==> config.mk <==
export PLATFORM = ihp-sg13g2
export DESIGN_NAME = mips_multicycle_ctrl
export DESIGN_NICKNAME = d
export VERILOG_FILES = /design/src/rtl/mips_mc_pkg.sv /design/src/rtl/alu_decoder.sv /design/src/rtl/mips_multicycle_ctrl.sv
export SDC_FILE = /design/constraint.sdc
export NUM_CORES = 1
export LEC_CHECK = 0
export BUFFER_PORTS_ARGS = -buffer_cell sg13g2_buf_2
export CAP_MARGIN = 20
export CORE_UTILIZATION = 52
export DETAILED_ROUTE_END_ITERATION = 10
export HOLD_SLACK_MARGIN = 0.08
export PLACE_DENSITY = 0.81
export REMOVE_ABC_BUFFERS = 1
export SYNTH_ARGS = -nofsm -noshare
export SYNTH_HDL_FRONTEND = slang
export SYNTH_SLANG_ARGS = --single-unit
==> constraint.sdc <==
create_clock -name clk -period 1.4 [get_ports clk]
set_input_delay 0.14 -clock clk [delete_from_list [all_inputs] [get_ports clk]]
set_output_delay 0.14 -clock clk [all_outputs]
set_load 0.01 [all_outputs]
==> src/rtl/mips_mc_pkg.sv <==
// Shared types and encodings for the multicycle MIPS control unit.
// State numbering is visible on the debug port and must stay fixed.
package mips_mc_pkg;

    typedef enum logic [3:0] {
        S_FETCH    = 4'd0,
        S_DECODE   = 4'd1,
        S_MEMADR   = 4'd2,
        S_MEMREAD  = 4'd3,
        S_MEMWB    = 4'd4,
        S_MEMWRITE = 4'd5,
        S_EXECUTE  = 4'd6,
        S_ALUWB    = 4'd7,
        S_BRANCH   = 4'd8,
        S_ADDIEX   = 4'd9,
        S_ADDIWB   = 4'd10,
        S_JUMP     = 4'd11
    } state_t;

    localparam logic [5:0] OP_RTYPE = 6'b000000;
    localparam logic [5:0] OP_LW    = 6'b100011;
    localparam logic [5:0] OP_SW    = 6'b101011;
    localparam logic [5:0] OP_BEQ   = 6'b000100;
    localparam logic [5:0] OP_ADDI  = 6'b001000;
    localparam logic [5:0] OP_J     = 6'b000010;

    localparam logic [5:0] FN_ADD = 6'b100000;
    localparam logic [5:0] FN_SUB = 6'b100010;
    localparam logic [5:0] FN_AND = 6'b100100;
    localparam logic [5:0] FN_OR  = 6'b100101;
    localparam logic [5:0] FN_SLT = 6'b101010;

    localparam logic [1:0] ALUOP_ADD   = 2'b00;
    localparam logic [1:0] ALUOP_SUB   = 2'b01;
    localparam logic [1:0] ALUOP_FUNCT = 2'b10;

    localparam logic [2:0] ALU_ADD = 3'b010;
    localparam logic [2:0] ALU_SUB = 3'b110;
    localparam logic [2:0] ALU_AND = 3'b000;
    localparam logic [2:0] ALU_OR  = 3'b001;
    localparam logic [2:0] ALU_SLT = 3'b111;

    function automatic logic op_supported(input logic [5:0] op);
        return (op == OP_LW) || (op == OP_SW) || (op == OP_RTYPE) ||
               (op == OP_BEQ) || (op == OP_ADDI) || (op == OP_J);
    endfunction

endpackage

==> src/rtl/alu_decoder.sv <==
// Combinational ALU control: maps the FSM's ALUOp and the R-type Funct
// field onto the 3-bit ALU operation select.
module alu_decoder
    import mips_mc_pkg::*;
(
    input  logic [1:0] alu_op,
    input  logic [5:0] funct,
    output logic [2:0] alu_control
);

    always_comb begin
        alu_control = ALU_ADD;
        case (alu_op)
            ALUOP_ADD: alu_control = ALU_ADD;
            ALUOP_SUB: alu_control = ALU_SUB;
            ALUOP_FUNCT: begin
                case (funct)
                    FN_ADD:  alu_control = ALU_ADD;
                    FN_SUB:  alu_control = ALU_SUB;
                    FN_AND:  alu_control = ALU_AND;
                    FN_OR:   alu_control = ALU_OR;
                    FN_SLT:  alu_control = ALU_SLT;
                    default: alu_control = ALU_ADD;
                endcase
            end
            default: alu_control = ALU_ADD;
        endcase
    end

endmodule

==> src/rtl/mips_multicycle_ctrl.sv <==
// Main control FSM for the multicycle MIPS datapath: state sequencing,
// Moore output decode and retired-instruction counter.
module mips_multicycle_ctrl
    import mips_mc_pkg::*;
#(
    parameter bit MEM_WAIT_EN = 1'b1,
    parameter int CNT_W       = 32
) (
    input  logic             clk,
    input  logic             reset,
    input  logic [5:0]       Op,
    input  logic [5:0]       Funct,
    input  logic             Zero,
    input  logic             MemReady,
    output logic             IorD,
    output logic             ALUSrcA,
    output logic             RegDst,
    output logic             MemtoReg,
    output logic [1:0]       ALUSrcB,
    output logic [1:0]       PCSrc,
    output logic [2:0]       ALUControl,
    output logic             IRWrite,
    output logic             PCWrite,
    output logic             Branch,
    output logic             PCEn,
    output logic             MemWrite,
    output logic             RegWrite,
    output logic             IllegalOp,
    output logic [CNT_W-1:0] InstrCount,
    output logic [3:0]       State
);

    localparam logic [CNT_W-1:0] CNT_ONE = {{(CNT_W-1){1'b0}}, 1'b1};

    state_t           state_reg;
    logic [CNT_W-1:0] count_reg;
    logic             mem_ready;

    logic       ir_write_c, pc_write_c, mem_write_c, reg_write_c;
    logic [1:0] alu_op;

    assign mem_ready = MEM_WAIT_EN ? MemReady : 1'b1;

    // Every path back to FETCH except the FETCH stall and the illegal-op
    // abort retires one instruction.
    always_ff @(posedge clk or posedge reset) begin
        if (reset) begin
            state_reg <= S_FETCH;
            count_reg <= '0;
        end else begin
            case (state_reg)
                S_FETCH: begin
                    if (mem_ready)
                        state_reg <= S_DECODE;
                end
                S_DECODE: begin
                    case (Op)
                        OP_LW, OP_SW: state_reg <= S_MEMADR;
                        OP_RTYPE:     state_reg <= S_EXECUTE;
                        OP_BEQ:       state_reg <= S_BRANCH;
                        OP_ADDI:      state_reg <= S_ADDIEX;
                        OP_J:         state_reg <= S_JUMP;
                        default:      state_reg <= S_FETCH;
                    endcase
                end
                S_MEMADR:
                    state_reg <= (Op == OP_SW) ? S_MEMWRITE : S_MEMREAD;
                S_MEMREAD: begin
                    if (mem_ready)
                        state_reg <= S_MEMWB;
                end
                S_MEMWRITE: begin
                    if (mem_ready) begin
                        state_reg <= S_FETCH;
                        count_reg <= count_reg + CNT_ONE;
                    end
                end
                S_EXECUTE: state_reg <= S_ALUWB;
                S_ADDIEX:  state_reg <= S_ADDIWB;
                S_MEMWB, S_ALUWB, S_BRANCH, S_ADDIWB, S_JUMP: begin
                    state_reg <= S_FETCH;
                    count_reg <= count_reg + CNT_ONE;
                end
                default: state_reg <= S_FETCH;
            endcase
        end
    end

    always_comb begin
        IorD        = 1'b0;
        ALUSrcA     = 1'b0;
        RegDst      = 1'b0;
        MemtoReg    = 1'b0;
        ALUSrcB     = 2'b00;
        PCSrc       = 2'b00;
        alu_op      = ALUOP_ADD;
        ir_write_c  = 1'b0;
        pc_write_c  = 1'b0;
        mem_write_c = 1'b0;
        reg_write_c = 1'b0;
        Branch      = 1'b0;
        IllegalOp   = 1'b0;
        case (state_reg)
            S_FETCH: begin
                ALUSrcB    = 2'b01;
                ir_write_c = mem_ready;
                pc_write_c = mem_ready;
            end
            S_DECODE: begin
                ALUSrcB   = 2'b11;
                IllegalOp = !op_supported(Op);
            end
            S_MEMADR: begin
                ALUSrcA = 1'b1;
                ALUSrcB = 2'b10;
            end
            S_MEMREAD: IorD = 1'b1;
            S_MEMWB: begin
                MemtoReg    = 1'b1;
                reg_write_c = 1'b1;
            end
            S_MEMWRITE: begin
                IorD        = 1'b1;
                mem_write_c = 1'b1;
            end
            S_EXECUTE: begin
                ALUSrcA = 1'b1;
                alu_op  = ALUOP_FUNCT;
            end
            S_ALUWB: begin
                RegDst      = 1'b1;
                reg_write_c = 1'b1;
            end
            S_BRANCH: begin
                ALUSrcA = 1'b1;
                alu_op  = ALUOP_SUB;
                PCSrc   = 2'b01;
                Branch  = 1'b1;
            end
            S_ADDIEX: begin
                ALUSrcA = 1'b1;
                ALUSrcB = 2'b10;
            end
            S_ADDIWB: reg_write_c = 1'b1;
            S_JUMP: begin
                PCSrc      = 2'b10;
                pc_write_c = 1'b1;
            end
            default: ;
        endcase
    end

    // Reset masks the enables combinationally so a write in flight is
    // dropped in the same cycle reset rises.
    assign IRWrite  = ir_write_c  & ~reset;
    assign PCWrite  = pc_write_c  & ~reset;
    assign MemWrite = mem_write_c & ~reset;
    assign RegWrite = reg_write_c & ~reset;
    assign PCEn     = (pc_write_c | (Branch & Zero)) & ~reset;

    assign InstrCount = count_reg;
    assign State      = state_reg;

    alu_decoder u_alu_decoder (
        .alu_op      (alu_op),
        .funct       (Funct),
        .alu_control (ALUControl)
    );

endmodule

======== Yosys cells after proc, flatten, opt, wreduce, memory -nomap -nowiden ========
Index checks and enable logic that the tools add are counted.
storage, ports and cells
  output and inout bits ................... 54
  bits of input ports ..................... 16
  register bits after elaboration ......... 36
cells by class
  eq/ne operators ......................... 25
  add/subtract/negate cells ............... 1
  reductions and logical operators ........ 17
  muxes and demuxes ....................... 23
  bitwise logic cells ..................... 8
operators with widths
  cell                                            number
  one-hot mux 32 bit (2 select lines)             1
  == test 6 bit (second input constant)           6
  adder 32 x 1 -> 32 bit (second input constant)  1
  two-way mux 32 bit                              1
  one-hot mux 4 bit (7 select lines)              1
  one-hot mux 4 bit (5 select lines)              1
  == test 4 x 3 -> 1 bit (second input constant)  4
  == test 4 bit (second input constant)           4
  two-way mux 4 bit                               3
  one-hot mux 3 bit (4 select lines)              1
  two-way mux 1 bit                               9
  == test 4 x 2 -> 1 bit (second input constant)  2
  one-hot mux 2 bit (2 select lines)              2
  bitwise AND 1 bit                               6
  == test 6 x 2 -> 1 bit (second input constant)  1
  == test 6 x 3 -> 1 bit (second input constant)  1
  == test 6 x 4 -> 1 bit (second input constant)  1
  zero test 6 bit                                 1
  inequality test 2 bit (second input constant)   3
  one-hot mux 2 bit (3 select lines)              1
  one-hot mux 3 bit (2 select lines)              1
  OR reduction 2 bit                              3
  logical OR 1 bit                                5
  OR reduction 5 bit                              1
  other kinds (14)                                14

======== Logic depth before layout (Yosys ltp) ========
Gate-level depths: netlist (run 1).
  depth after elaboration ................. 8
  gate-level depth with buffers ........... 8
  gate-level depth less buffers ........... 5

======== Modules after synthesis ========
Synthesis (run 1) repeated with hierarchy kept, for this count alone.
second synthesis, totals
  cells, all modules ...................... 231
  area total of the unflattened synthesis .. 3757.5 um^2
modules (own cells, without submodules)
  module                cells each  instances  area an instance (um^2)
  mips_multicycle_ctrl  219         1          3648.7
  alu_decoder           12          1          108.9

======== Worst setup path before layout (run 1) ========
No wires, ideal clock.
  path type ............................... register to register
  start point ............................. register state_reg[2] (netlist: State[2])
  end point ............................... register count_reg[27] (netlist: InstrCount[27])
  library setup time ...................... 0.124 ns
  path slack .............................. 0.136 ns
  period minus slack after synthesis ...... 1.264 ns
  cell stages (with the launch flop) ...... 8
  arrival ................................. 1.140 ns
  cells stage by stage .................... dfrbpq_1 > nor2b_2 > a22oi_1 > or4_1 > buf_4 > buf_16 > nor4_2 > xor2_1
on the way
  longest elaborated chain between the ends .. 4
ends and longest elaborated chain
  item                                                     line                        RTL
  start, declared                                          mips_multicycle_ctrl.sv:35  state_t state_reg;
  start signal, assigned                                   mips_multicycle_ctrl.sv:67  state_reg <= (Op == OP_SW) ? S_MEMWRITE : S_MEMREAD;
  == test 4 bit or == test 4 x 3 -> 1 bit (tied branches)  mips_multicycle_ctrl.sv:51  case (state_reg)
  OR reduction 5 bit                                       mips_multicycle_ctrl.sv:51
  nonzero test 2 bit (no line)                             -
  AND reduction 2 bit (no line)                            -
  end signal, assigned                                     mips_multicycle_ctrl.sv:75  count_reg <= count_reg + CNT_ONE;
  end signal, assigned                                     mips_multicycle_ctrl.sv:82  count_reg <= count_reg + CNT_ONE;
  end, declared                                            mips_multicycle_ctrl.sv:36  logic [CNT_W-1:0] count_reg;
Several ways; a longest one is shown, not always the timed one.
A chain may end at the register's enable or synchronous reset.

======== Worst setup path after layout (run 1) ========
  start point ............................. register count_reg[4] (netlist: InstrCount[4])
  end point ............................... register count_reg[28] (netlist: InstrCount[28])
on the way
  longest elaborated chain between the ends .. 3
ends and longest elaborated chain
  item                                     line                                                    RTL
  adder 32 x 1 -> 32 bit (*)               mips_multicycle_ctrl.sv:75, mips_multicycle_ctrl.sv:82
  two-way mux 32 bit                       mips_multicycle_ctrl.sv:73                              if (mem_ready) begin
  one-hot mux 32 bit (2 select lines) (*)  mips_multicycle_ctrl.sv:51
Mark *: on every way between the ends. The rest lies on a longest branch, timed or not. The select of a mux whose other input is x is not followed.

==> impl_metrics.py, run 1 <==
metrics = {
    "critical_path": {
        "path_delay_family": "simple AND/OR/NAND/NOR gates",
        "worstPathRequired_ns": 1.49,
        "reg2reg_depth": 6,
        "critPathLaunchType": "flip-flop",
        "cp_slowest_cell": "nor4_1",
        "cp_max_fo": 8,
        "r2r-end": "InstrCount[28]",
        "r2r_slack_ns": 0.03,
        "max_stage_delay_ns": 0.23,
        "crit_buf_inv": 1,
        "path_cells": "and3_1, nand4_1, or4_1, buf_1, nor4_1, xor2_1",
        "path_class": "flip-flop to flip-flop",
        "cp-end-kind": "flip-flop",
        "cp.arrival_ns": 1.46,
        "rr_startpoint": "InstrCount[4]",
    },
    "outcome": {
        "status": "complete, no violations",
    },
    "pwr": {
        "leakage_nw": 173,
        "p_per_area_nw_per_um2": 606,
        "vdd_ir_drop_max_v": 0.00409,
        "fin_total_pwr_mw": 2.81,
    },
    "floorplan": {
        "dieArea_um2": 14400,
        "row_count": 22,
        "core_um2": 7030,
        "die_y_um": 120,
        "initial_utilization_pct": 53.4,
        "io_pins": 70,
        "taps": 0,
        "fp.dieW_um": 120,
    },
    "grt": {
        "grt_max_degree": 9,
        "grt_pass1_wl_um": 11500,
        "grt-ovfl-total": 0,
        "grtUsageTotal_pct": 7.19,
        "antenna_found_initial": 0,
        "grt_pass1_vias": 1866,
    },
    "timing": {
        "max_freq_ghz": 0.733,
        "fin_crit_sh_pct": 97.5,
        "setup_viol": 0,
        "slew_viol_final": 0,
        "drv_fanout": 0,
        "tightestPinTransition_ns": 0.270,
        "setup_tns_ns": 0,
        "max_slew_margin_pct": 89.2,
        "finalCriticalPeriod_ns": 1.37,
        "hold_viol": 0,
        "hold_slack_ns": 0.206,
        "rsz0062_at_grt": "yes",
        "finalClockSkew_ns": 0.00415,
    },
    "placed_design": {
        "portBuffers": 69,
        "gp_congestion": 0.570,
        "post-dp-hpwl_um": 5940,
    },
    "clock_network": {
        "cts_buffers": 9,
        "clock_path_buffers": 2,
        "cts_max_level": 3,
        "clk_pin_slew_ns": 0.04,
        "cts_root_buf": "buf_4",
        "clock_sink_count": 36,
        "cts_tree": "done",
        "clk_latency_ns": 0.22,
    },
    "final_layout": {
        "fillers": 365,
        "final_common_cell": "buf_2",
        "fin_util_pct": 66.0,
        "mostFrequentLayoutCells": "buf_2, dfrbpq_1, xnor2_1, buf_1",
        "drive_above_1_share_pct": 29.4,
        "register_area_um2": 1770,
        "area_delta_synth_final_pct": 23.6,
        "finalNetCount": 337,
        "multiInputGateArea_um2": 1810,
        "diodes": 0,
    },
    "logic_synthesis": {
        "syn_area_um2": 3750,
        "synth_cells": 225,
        "syn_avg_cell_area_um2": 16.7,
        "synth_ff_type": "dfrbpq_1",
        "synth.distinct_cells": 29,
        "synth.largest_area_cell": "dfrbpq_1",
        "ys_top_cells_by_area": "dfrbpq_1, xnor2_1, xor2_1",
        "yosysWarnings": 1,
        "synth_top_cell_area_share_pct": 47.0,
        "ys_seq_area_share_pct": 47.0,
        "yosys_register_bits": 36,
    },
    "drt": {
        "drt_iter0_drc": 75,
        "via_per_inst": 5.76,
        "wirelength_um": 7410,
        "antenna_left": 0,
        "drc": 0,
        "vias": 1860,
        "firstDrtPassIters": 5,
        "wl_per_cell_um": 22.9,
    },
    "hold_path": {
        "hold_start": "Op[5]",
        "whs_endpoint": "State[3]",
        "hold_class": "input pin to flip-flop",
        "holdPathStages": 4,
    },
    "job": {
        "maxCapViolations": 0,
    },
}
[metal layers]
metal,global-route usage [%],vias up,wire [um]
Metal3,11.7,26,3490
Metal2,17.7,834,3800
Metal4,0,0,116
Metal1,-,1000,-
Metal5,0,-,0
[registers in the layout, indices dropped and copies added (netlist names)]
name and count:
InstrCount 32, State 4
[logic make-up after synthesis]
kind of cell | share of synthesized area (%)
AO/OA/AOI/OAI | 5.46
XOR/XNOR | 13.5
buffers and inverters | 5.56
flip-flops | 47.0
AND/OR/NAND/NOR | 28.4
[worst max path at each step]
stage / from / end / slack [ns] / cells past startpoint
CTS: State[2] / IllegalOp / 0.004 / 6
detailed placement: InstrCount[4] / InstrCount[31] / 0.04 / 6
global route: InstrCount[4] / InstrCount[28] / -0.05 / 6
floorplan: State[2] / InstrCount[25] / -0.07 / 5
global placement: InstrCount[4] / InstrCount[31] / 0.09 / 6
finish: InstrCount[4] / InstrCount[28] / 0.03 / 6
[power by group]
| group | switching, mW | total [mW] | internal [mW] |
|---|---|---|---|
| logic | 0.426 | 0.755 | 0.329 |
| clock network | 0.227 | 0.471 | 0.244 |
| registers | 0.0655 | 1.58 | 1.52 |
[area by class of cell]
cell class	count	area share [%]
clock buffers	9	2.82
clock inverters	4	0.470
inverters	15	1.76
multi-input cells	164	39.0
flip-flops and latches	36	38.1
repair buffers	95	17.9
[cell usage after synthesis, types with 6 or more instances]
cell type	instances
and3_1	6
buf_1	6
dfrbpq_1	36
inv_1	15
nand2_1	20
nand3_1	9
nand4_1	11
nor2_1	12
nor3_1	16
nor4_1	8
o21ai_1	10
xnor2_1	21
xor2_1	14
[tightest hold or removal path, stage by stage]
cell and delay, ns:
buf_2 0.06, nor3_1 0.07, a21oi_1 0.08, nor2_1 0.04
[repair_timing]
action	4_1_cts	5_1_grt
endpoints found under the setup margin	1	17
endpoints found under the hold margin	0	0
gates resized for setup	0	10
hold buffers	0	0
pin swaps	0	2
setup buffers	0	3
gates cloned	0	0
[per-stage QoR]
| stage | instances | instance area [um2] | setup WS, ns |
|---|---|---|---|
| after floorplan | 215 | 3620 | -0.0678 |
| after global placement | 308 | 4430 | 0.0862 |
| after detailed placement | 308 | 4430 | 0.0382 |
| after CTS | 320 | 4580 | 0.00390 |
| after global routing | 323 | 4630 | -0.0535 |
| final | 323 | 4630 | 0.0350 |
Power figures use the tool's default switching activity.
==> run 2, diff against run 1 <==
Settings changed: SYNTH_HIERARCHICAL set to 1.
==> impl_metrics.py, run 2 <==
metrics = {
    "timing": {
        "fin_crit_sh_pct": 97.5,
        "hold_viol": 0,
        "tightestPinTransition_ns": 0.238,
        "setup_viol": 0,
        "setup_tns_ns": 0,
        "max_slew_margin_pct": 90.5,
        "finalClockSkew_ns": 0.00395,
        "slew_viol_final": 0,
        "max_freq_ghz": 0.733,
        "drv_fanout": 0,
        "finalCriticalPeriod_ns": 1.36,
    },
    "drt": {
        "wirelength_um": 7670,
        "drc": 0,
        "vias": 1879,
        "via_per_inst": 5.71,
        "wl_per_cell_um": 23.3,
        "antenna_left": 0,
        "firstDrtPassIters": 4,
        "drt_iter0_drc": 72,
    },
    "critical_path": {
        "cp_max_fo": 6,
        "path_class": "flip-flop to flip-flop",
        "cp.arrival_ns": 1.46,
        "cp-end-kind": "flip-flop",
        "worstPathRequired_ns": 1.50,
        "critPathLaunchType": "flip-flop",
    },
    "pwr": {
        "p_per_area_nw_per_um2": 566,
        "leakage_nw": 171,
        "vdd_ir_drop_max_v": 0.00903,
        "fin_total_pwr_mw": 2.65,
    },
    "logic_synthesis": {
        "syn_avg_cell_area_um2": 16.3,
        "synthTopCellsByCount": "dfrbpq_1, nand2_1, xnor2_1",
        "syn_area_um2": 3760,
        "ys_top_cells_by_area": "dfrbpq_1, xnor2_1, nand2_1",
        "synth_cells": 231,
        "synth.largest_area_cell": "dfrbpq_1",
        "yosys_register_bits": 36,
        "yosysWarnings": 4,
        "ys_seq_area_share_pct": 46.9,
        "yosysMostFrequentCell": "dfrbpq_1",
        "synth.distinct_cells": 27,
        "synth_top_cell_area_share_pct": 46.9,
        "synth_ff_type": "dfrbpq_1",
    },
    "floorplan": {
        "io_pins": 70,
        "initial_utilization_pct": 53.5,
        "dieArea_um2": 14400,
        "core_um2": 7030,
        "fp.dieW_um": 120,
        "row_count": 22,
        "taps": 0,
        "die_y_um": 120,
    },
    "clock_network": {
        "cts_tree": "done",
        "cts_max_level": 3,
        "holdBufCountCts": 0,
        "cts_buffers": 9,
        "clock_sink_count": 36,
        "cts_root_buf": "buf_4",
        "clk_pin_slew_ns": 0.04,
        "clk_latency_ns": 0.22,
        "clock_path_buffers": 2,
    },
    "grt": {
        "grtUsageTotal_pct": 7.46,
        "antenna_found_initial": 0,
        "grt_max_degree": 9,
        "grt_pass1_vias": 1956,
        "grt_pass1_wl_um": 12000,
        "grt-ovfl-total": 0,
    },
    "job": {
        "maxCapViolations": 0,
    },
    "outcome": {
        "status": "complete, no violations",
    },
    "final_layout": {
        "mostFrequentLayoutCells": "buf_2, dfrbpq_1, nand2_1, xnor2_1",
        "area_delta_synth_final_pct": 24.3,
        "fillers": 369,
        "final_common_cell": "buf_2",
        "post-route-cell-area_um2": 4670,
        "largest_register_ffs": 32,
        "drive_above_1_share_pct": 30.1,
        "finalNetCount": 343,
        "diodes": 0,
    },
    "hold_path": {
        "hold_class": "input pin to flip-flop",
    },
    "placed_design": {
        "post-dp-hpwl_um": 6150,
        "placed_cell_area_um2": 4430,
        "portBuffers": 69,
        "gp_congestion": 0.570,
    },
}
run 2: changes by cell type after synthesis, sizes merged, moves of 2 or more:
cell   before  now
nor3       17   15
nand3       9   19
inv        15    9
nand2      20   24
nor2       12   21
a21oi       5    8
and3        6    3
nor4       12    5
a22oi       4    2
xor2       14   12
or4         1    3
run 2: per-layer routing:
| layer | share of wire (%) | wire length [um] | track usage, % |
|---|---|---|---|
| Metal5 | 0 | 0 | 0 |
| Metal4 | 2.0 | 154 | 0 |
| Metal3 | 44 | 3380 | 11.6 |
| Metal2 | 54 | 4130 | 19.2 |
run 2: logic make-up after synthesis:
group	after synthesis	synth area share, %
compound gates	22	5.50
xor+xnor	34	13.1
buf+inv	19	4.68
flops	36	46.9
mux	1	0.483
simple gates	119	29.3
run 2: power by group:
part | switching, mW | internal [mW] | total [mW]
clock network | 0.224 | 0.244 | 0.468
logic | 0.366 | 0.287 | 0.653
registers | 0.0456 | 1.48 | 1.52
total | 0.636 | 2.01 | 2.65
run 2: final cells by class:
cell class                      count  area, um2  area share, %
Multi-Input combinational cell    176       1850           39.6
Clock inverter                      4       21.8          0.466
Timing Repair Buffer               95        846           18.1
Clock buffer                        9        131           2.80
Inverter                            9       50.8           1.09
Sequential cell                    36       1770           37.9
run 2: path summary, 6_finish.rpt:
| check | endpoint | slack (ns) | from | cells after the start |
|---|---|---|---|---|
| worst max-delay path | InstrCount[21] | 0.04 | InstrCount[9] | 6 |
| max in group asynchronous | InstrCount[31] | 0.66 | reset | 4 |
| worst min register to register | InstrCount[31] | 0.28 | InstrCount[31] | 1 |
| worst min-delay path | State[3] | 0.17 | Op[4] | 4 |
| worst max register to register | InstrCount[21] | 0.04 | InstrCount[9] | 6 |
| min in group asynchronous | InstrCount[14] | 0.30 | reset | 2 |
run 2: per-stage QoR:
| step | instances | util (%) | hold WS [ns] | setup slack [ns] |
|---|---|---|---|---|
| 6_report | 329 | 66.5 | 0.174 | 0.0353 |
| 2_1_floorplan | 221 | - | 0.281 | -0.0310 |
| 5_1_grt | 329 | 66.5 | 0.184 | -0.0460 |
| 3_3_place_gp | 313 | 63.0 | 0.267 | 0.0957 |
| 4_1_cts | 327 | 65.4 | 0.150 | 0.0139 |
| 3_5_place_dp | 313 | 63.0 | 0.267 | 0.0162 |
run 2: worst max-delay path, cell delays in order (launching register included):
cell,delay [ns]
dfrbpq_1,0.22
nand3_1,0.16
nor4_2,0.22
and3_1,0.24
buf_2,0.14
nand4_1,0.15
xnor2_1,0.13
run 2: repair_timing:
| action | CTS | global route |
|---|---|---|
| gates resized for setup | 4 | 12 |
| setup endpoints to repair | 3 | 18 |
| setup buffers | 1 | 2 |
| pin swaps | 1 | 2 |
==> run 3, diff against run 2 <==
Settings changed: PLACE_DENSITY 0.81 to 0.89.
==> impl_metrics.py, run 3 (same netlist as run 2, synthesis figures left out) <==
metrics = {
    "timing": {
        "drv_fanout": 0,
        "max_slew_margin_pct": 89.8,
        "tightestPinTransition_ns": 0.256,
        "hold_slack_ns": 0.179,
        "finalClockSkew_ns": 0.00746,
        "fin_crit_sh_pct": 96.6,
        "slew_viol_final": 0,
        "setup_tns_ns": 0,
        "max_freq_ghz": 0.739,
        "setup_viol": 0,
        "hold_viol": 0,
        "finalCriticalPeriod_ns": 1.35,
    },
    "floorplan": {
        "taps": 0,
        "row_count": 22,
        "die_y_um": 120,
        "dieArea_um2": 14400,
        "initial_utilization_pct": 53.5,
        "core_um2": 7030,
        "fp.dieW_um": 120,
        "io_pins": 70,
    },
    "drt": {
        "drt_iter0_drc": 140,
        "antenna_left": 0,
        "vias": 1954,
        "via_per_inst": 5.90,
        "wirelength_um": 8090,
        "firstDrtPassIters": 4,
        "drc": 0,
        "wl_per_cell_um": 24.4,
    },
    "clock_network": {
        "cts_max_level": 3,
        "clock_sink_count": 36,
        "cts_root_buf": "buf_4",
        "clock_path_buffers": 2,
        "clk_latency_ns": 0.22,
        "holdBufCountCts": 0,
        "cts_tree": "done",
        "cts_buffers": 9,
        "clk_pin_slew_ns": 0.04,
    },
    "pwr": {
        "leakage_nw": 173,
        "fin_total_pwr_mw": 2.68,
        "p_per_area_nw_per_um2": 571,
        "vdd_ir_drop_max_v": 0.00724,
    },
    "grt": {
        "grt-ovfl-total": 0,
        "antenna_found_initial": 0,
        "grt_pass1_vias": 1962,
        "grt_pass1_wl_um": 12300,
        "grtUsageTotal_pct": 7.63,
        "grt_max_degree": 9,
    },
    "critical_path": {
        "r2r_slack_ns": 0.09,
        "cp.arrival_ns": 1.21,
        "critPathLaunchType": "flip-flop",
        "reg2reg_depth": 7,
        "cp_max_fo": 7,
        "worstPathRequired_ns": 1.26,
        "path_class": "flip-flop to output port",
        "cp-end-kind": "output port",
        "rr_startpoint": "State[0]",
        "r2r-end": "InstrCount[12]",
    },
    "final_layout": {
        "diodes": 0,
        "fillers": 347,
        "area_delta_synth_final_pct": 25.1,
        "mostFrequentLayoutCells": "buf_2, dfrbpq_1, nand2_1",
        "final_common_cell": "buf_2",
        "drive_above_1_share_pct": 29.9,
        "largest_register_ffs": 32,
        "final_cells": 331,
        "finalNetCount": 345,
        "fin_util_pct": 66.9,
    },
    "placed_design": {
        "dp.cells": 309,
        "gp_congestion": 0.582,
        "post-dp-hpwl_um": 6010,
        "portBuffers": 69,
    },
    "hold_path": {
        "hold_start": "MemReady",
        "hold_class": "input pin to flip-flop",
        "whs_endpoint": "State[0]",
        "holdPathStages": 3,
    },
    "job": {
        "maxCapViolations": 0,
    },
    "outcome": {
        "status": "complete, no violations",
    },
}
## run 3: layout make-up
cell class                 count  area, um2  share of cell area, %
inverter                       9       50.8                   1.08
sequential                    36       1770                   37.7
clock buffer                   9        131                   2.78
multi-input combinational    176       1850                   39.3
clock inverter                 4       21.8                  0.463
timing repair buffer          97        875                   18.6
## run 3: critical path, stage by stage (launching register included)
cell      delay, ns
dfrbpq_2       0.22
buf_4          0.13
nand2_1        0.09
nor3_2         0.09
nand3_1        0.15
or4_1          0.23
buf_2          0.09
## run 3: worst max path at each step
stage                               from              to  slack, ns  depth (start not counted)
after detailed placement   InstrCount[3]  InstrCount[30]       0.06                          6
final                           State[2]   ALUControl[1]       0.05                          6
after global routing            State[0]  InstrCount[12]      -0.06                          7
after floorplan                 State[2]  InstrCount[30]      -0.03                          5
after CTS                       State[2]   ALUControl[1]      0.004                          6
after global placement    InstrCount[20]  InstrCount[30]       0.09                          5
## run 3: repair_timing
| item | in CTS | in global routing |
|---|---|---|
| gates resized for setup | 5 | 15 |
| endpoints found under the setup margin | 3 | 14 |
| hold endpoints to repair | 0 | 0 |
| pin swaps | 1 | 5 |
| setup buffers | 0 | 9 |
## run 3: power breakdown
| group | internal, mW | switching [mW] |
|---|---|---|
| combinational | 0.319 | 0.358 |
| sequential | 1.48 | 0.0567 |
| clock | 0.244 | 0.225 |
## run 3: layer usage
metal   share of wire, %  GRT usage, %  wire, um  up-vias
Metal5              0.33             0        27        -
Metal4               3.8             0       305        2
Metal3                42          11.9      3430       51
Metal2                53          19.5      4320      884
Metal1                 -             -         -     1017
## run 3: per-stage QoR
step / worst slack, ns / area (um2)
after detailed placement: 0.0596 / 4390
after global routing: -0.0621 / 4700
after floorplan: -0.0310 / 3630
after CTS: 0.00388 / 4560
final: 0.0475 / 4700
after global placement: 0.0876 / 4390
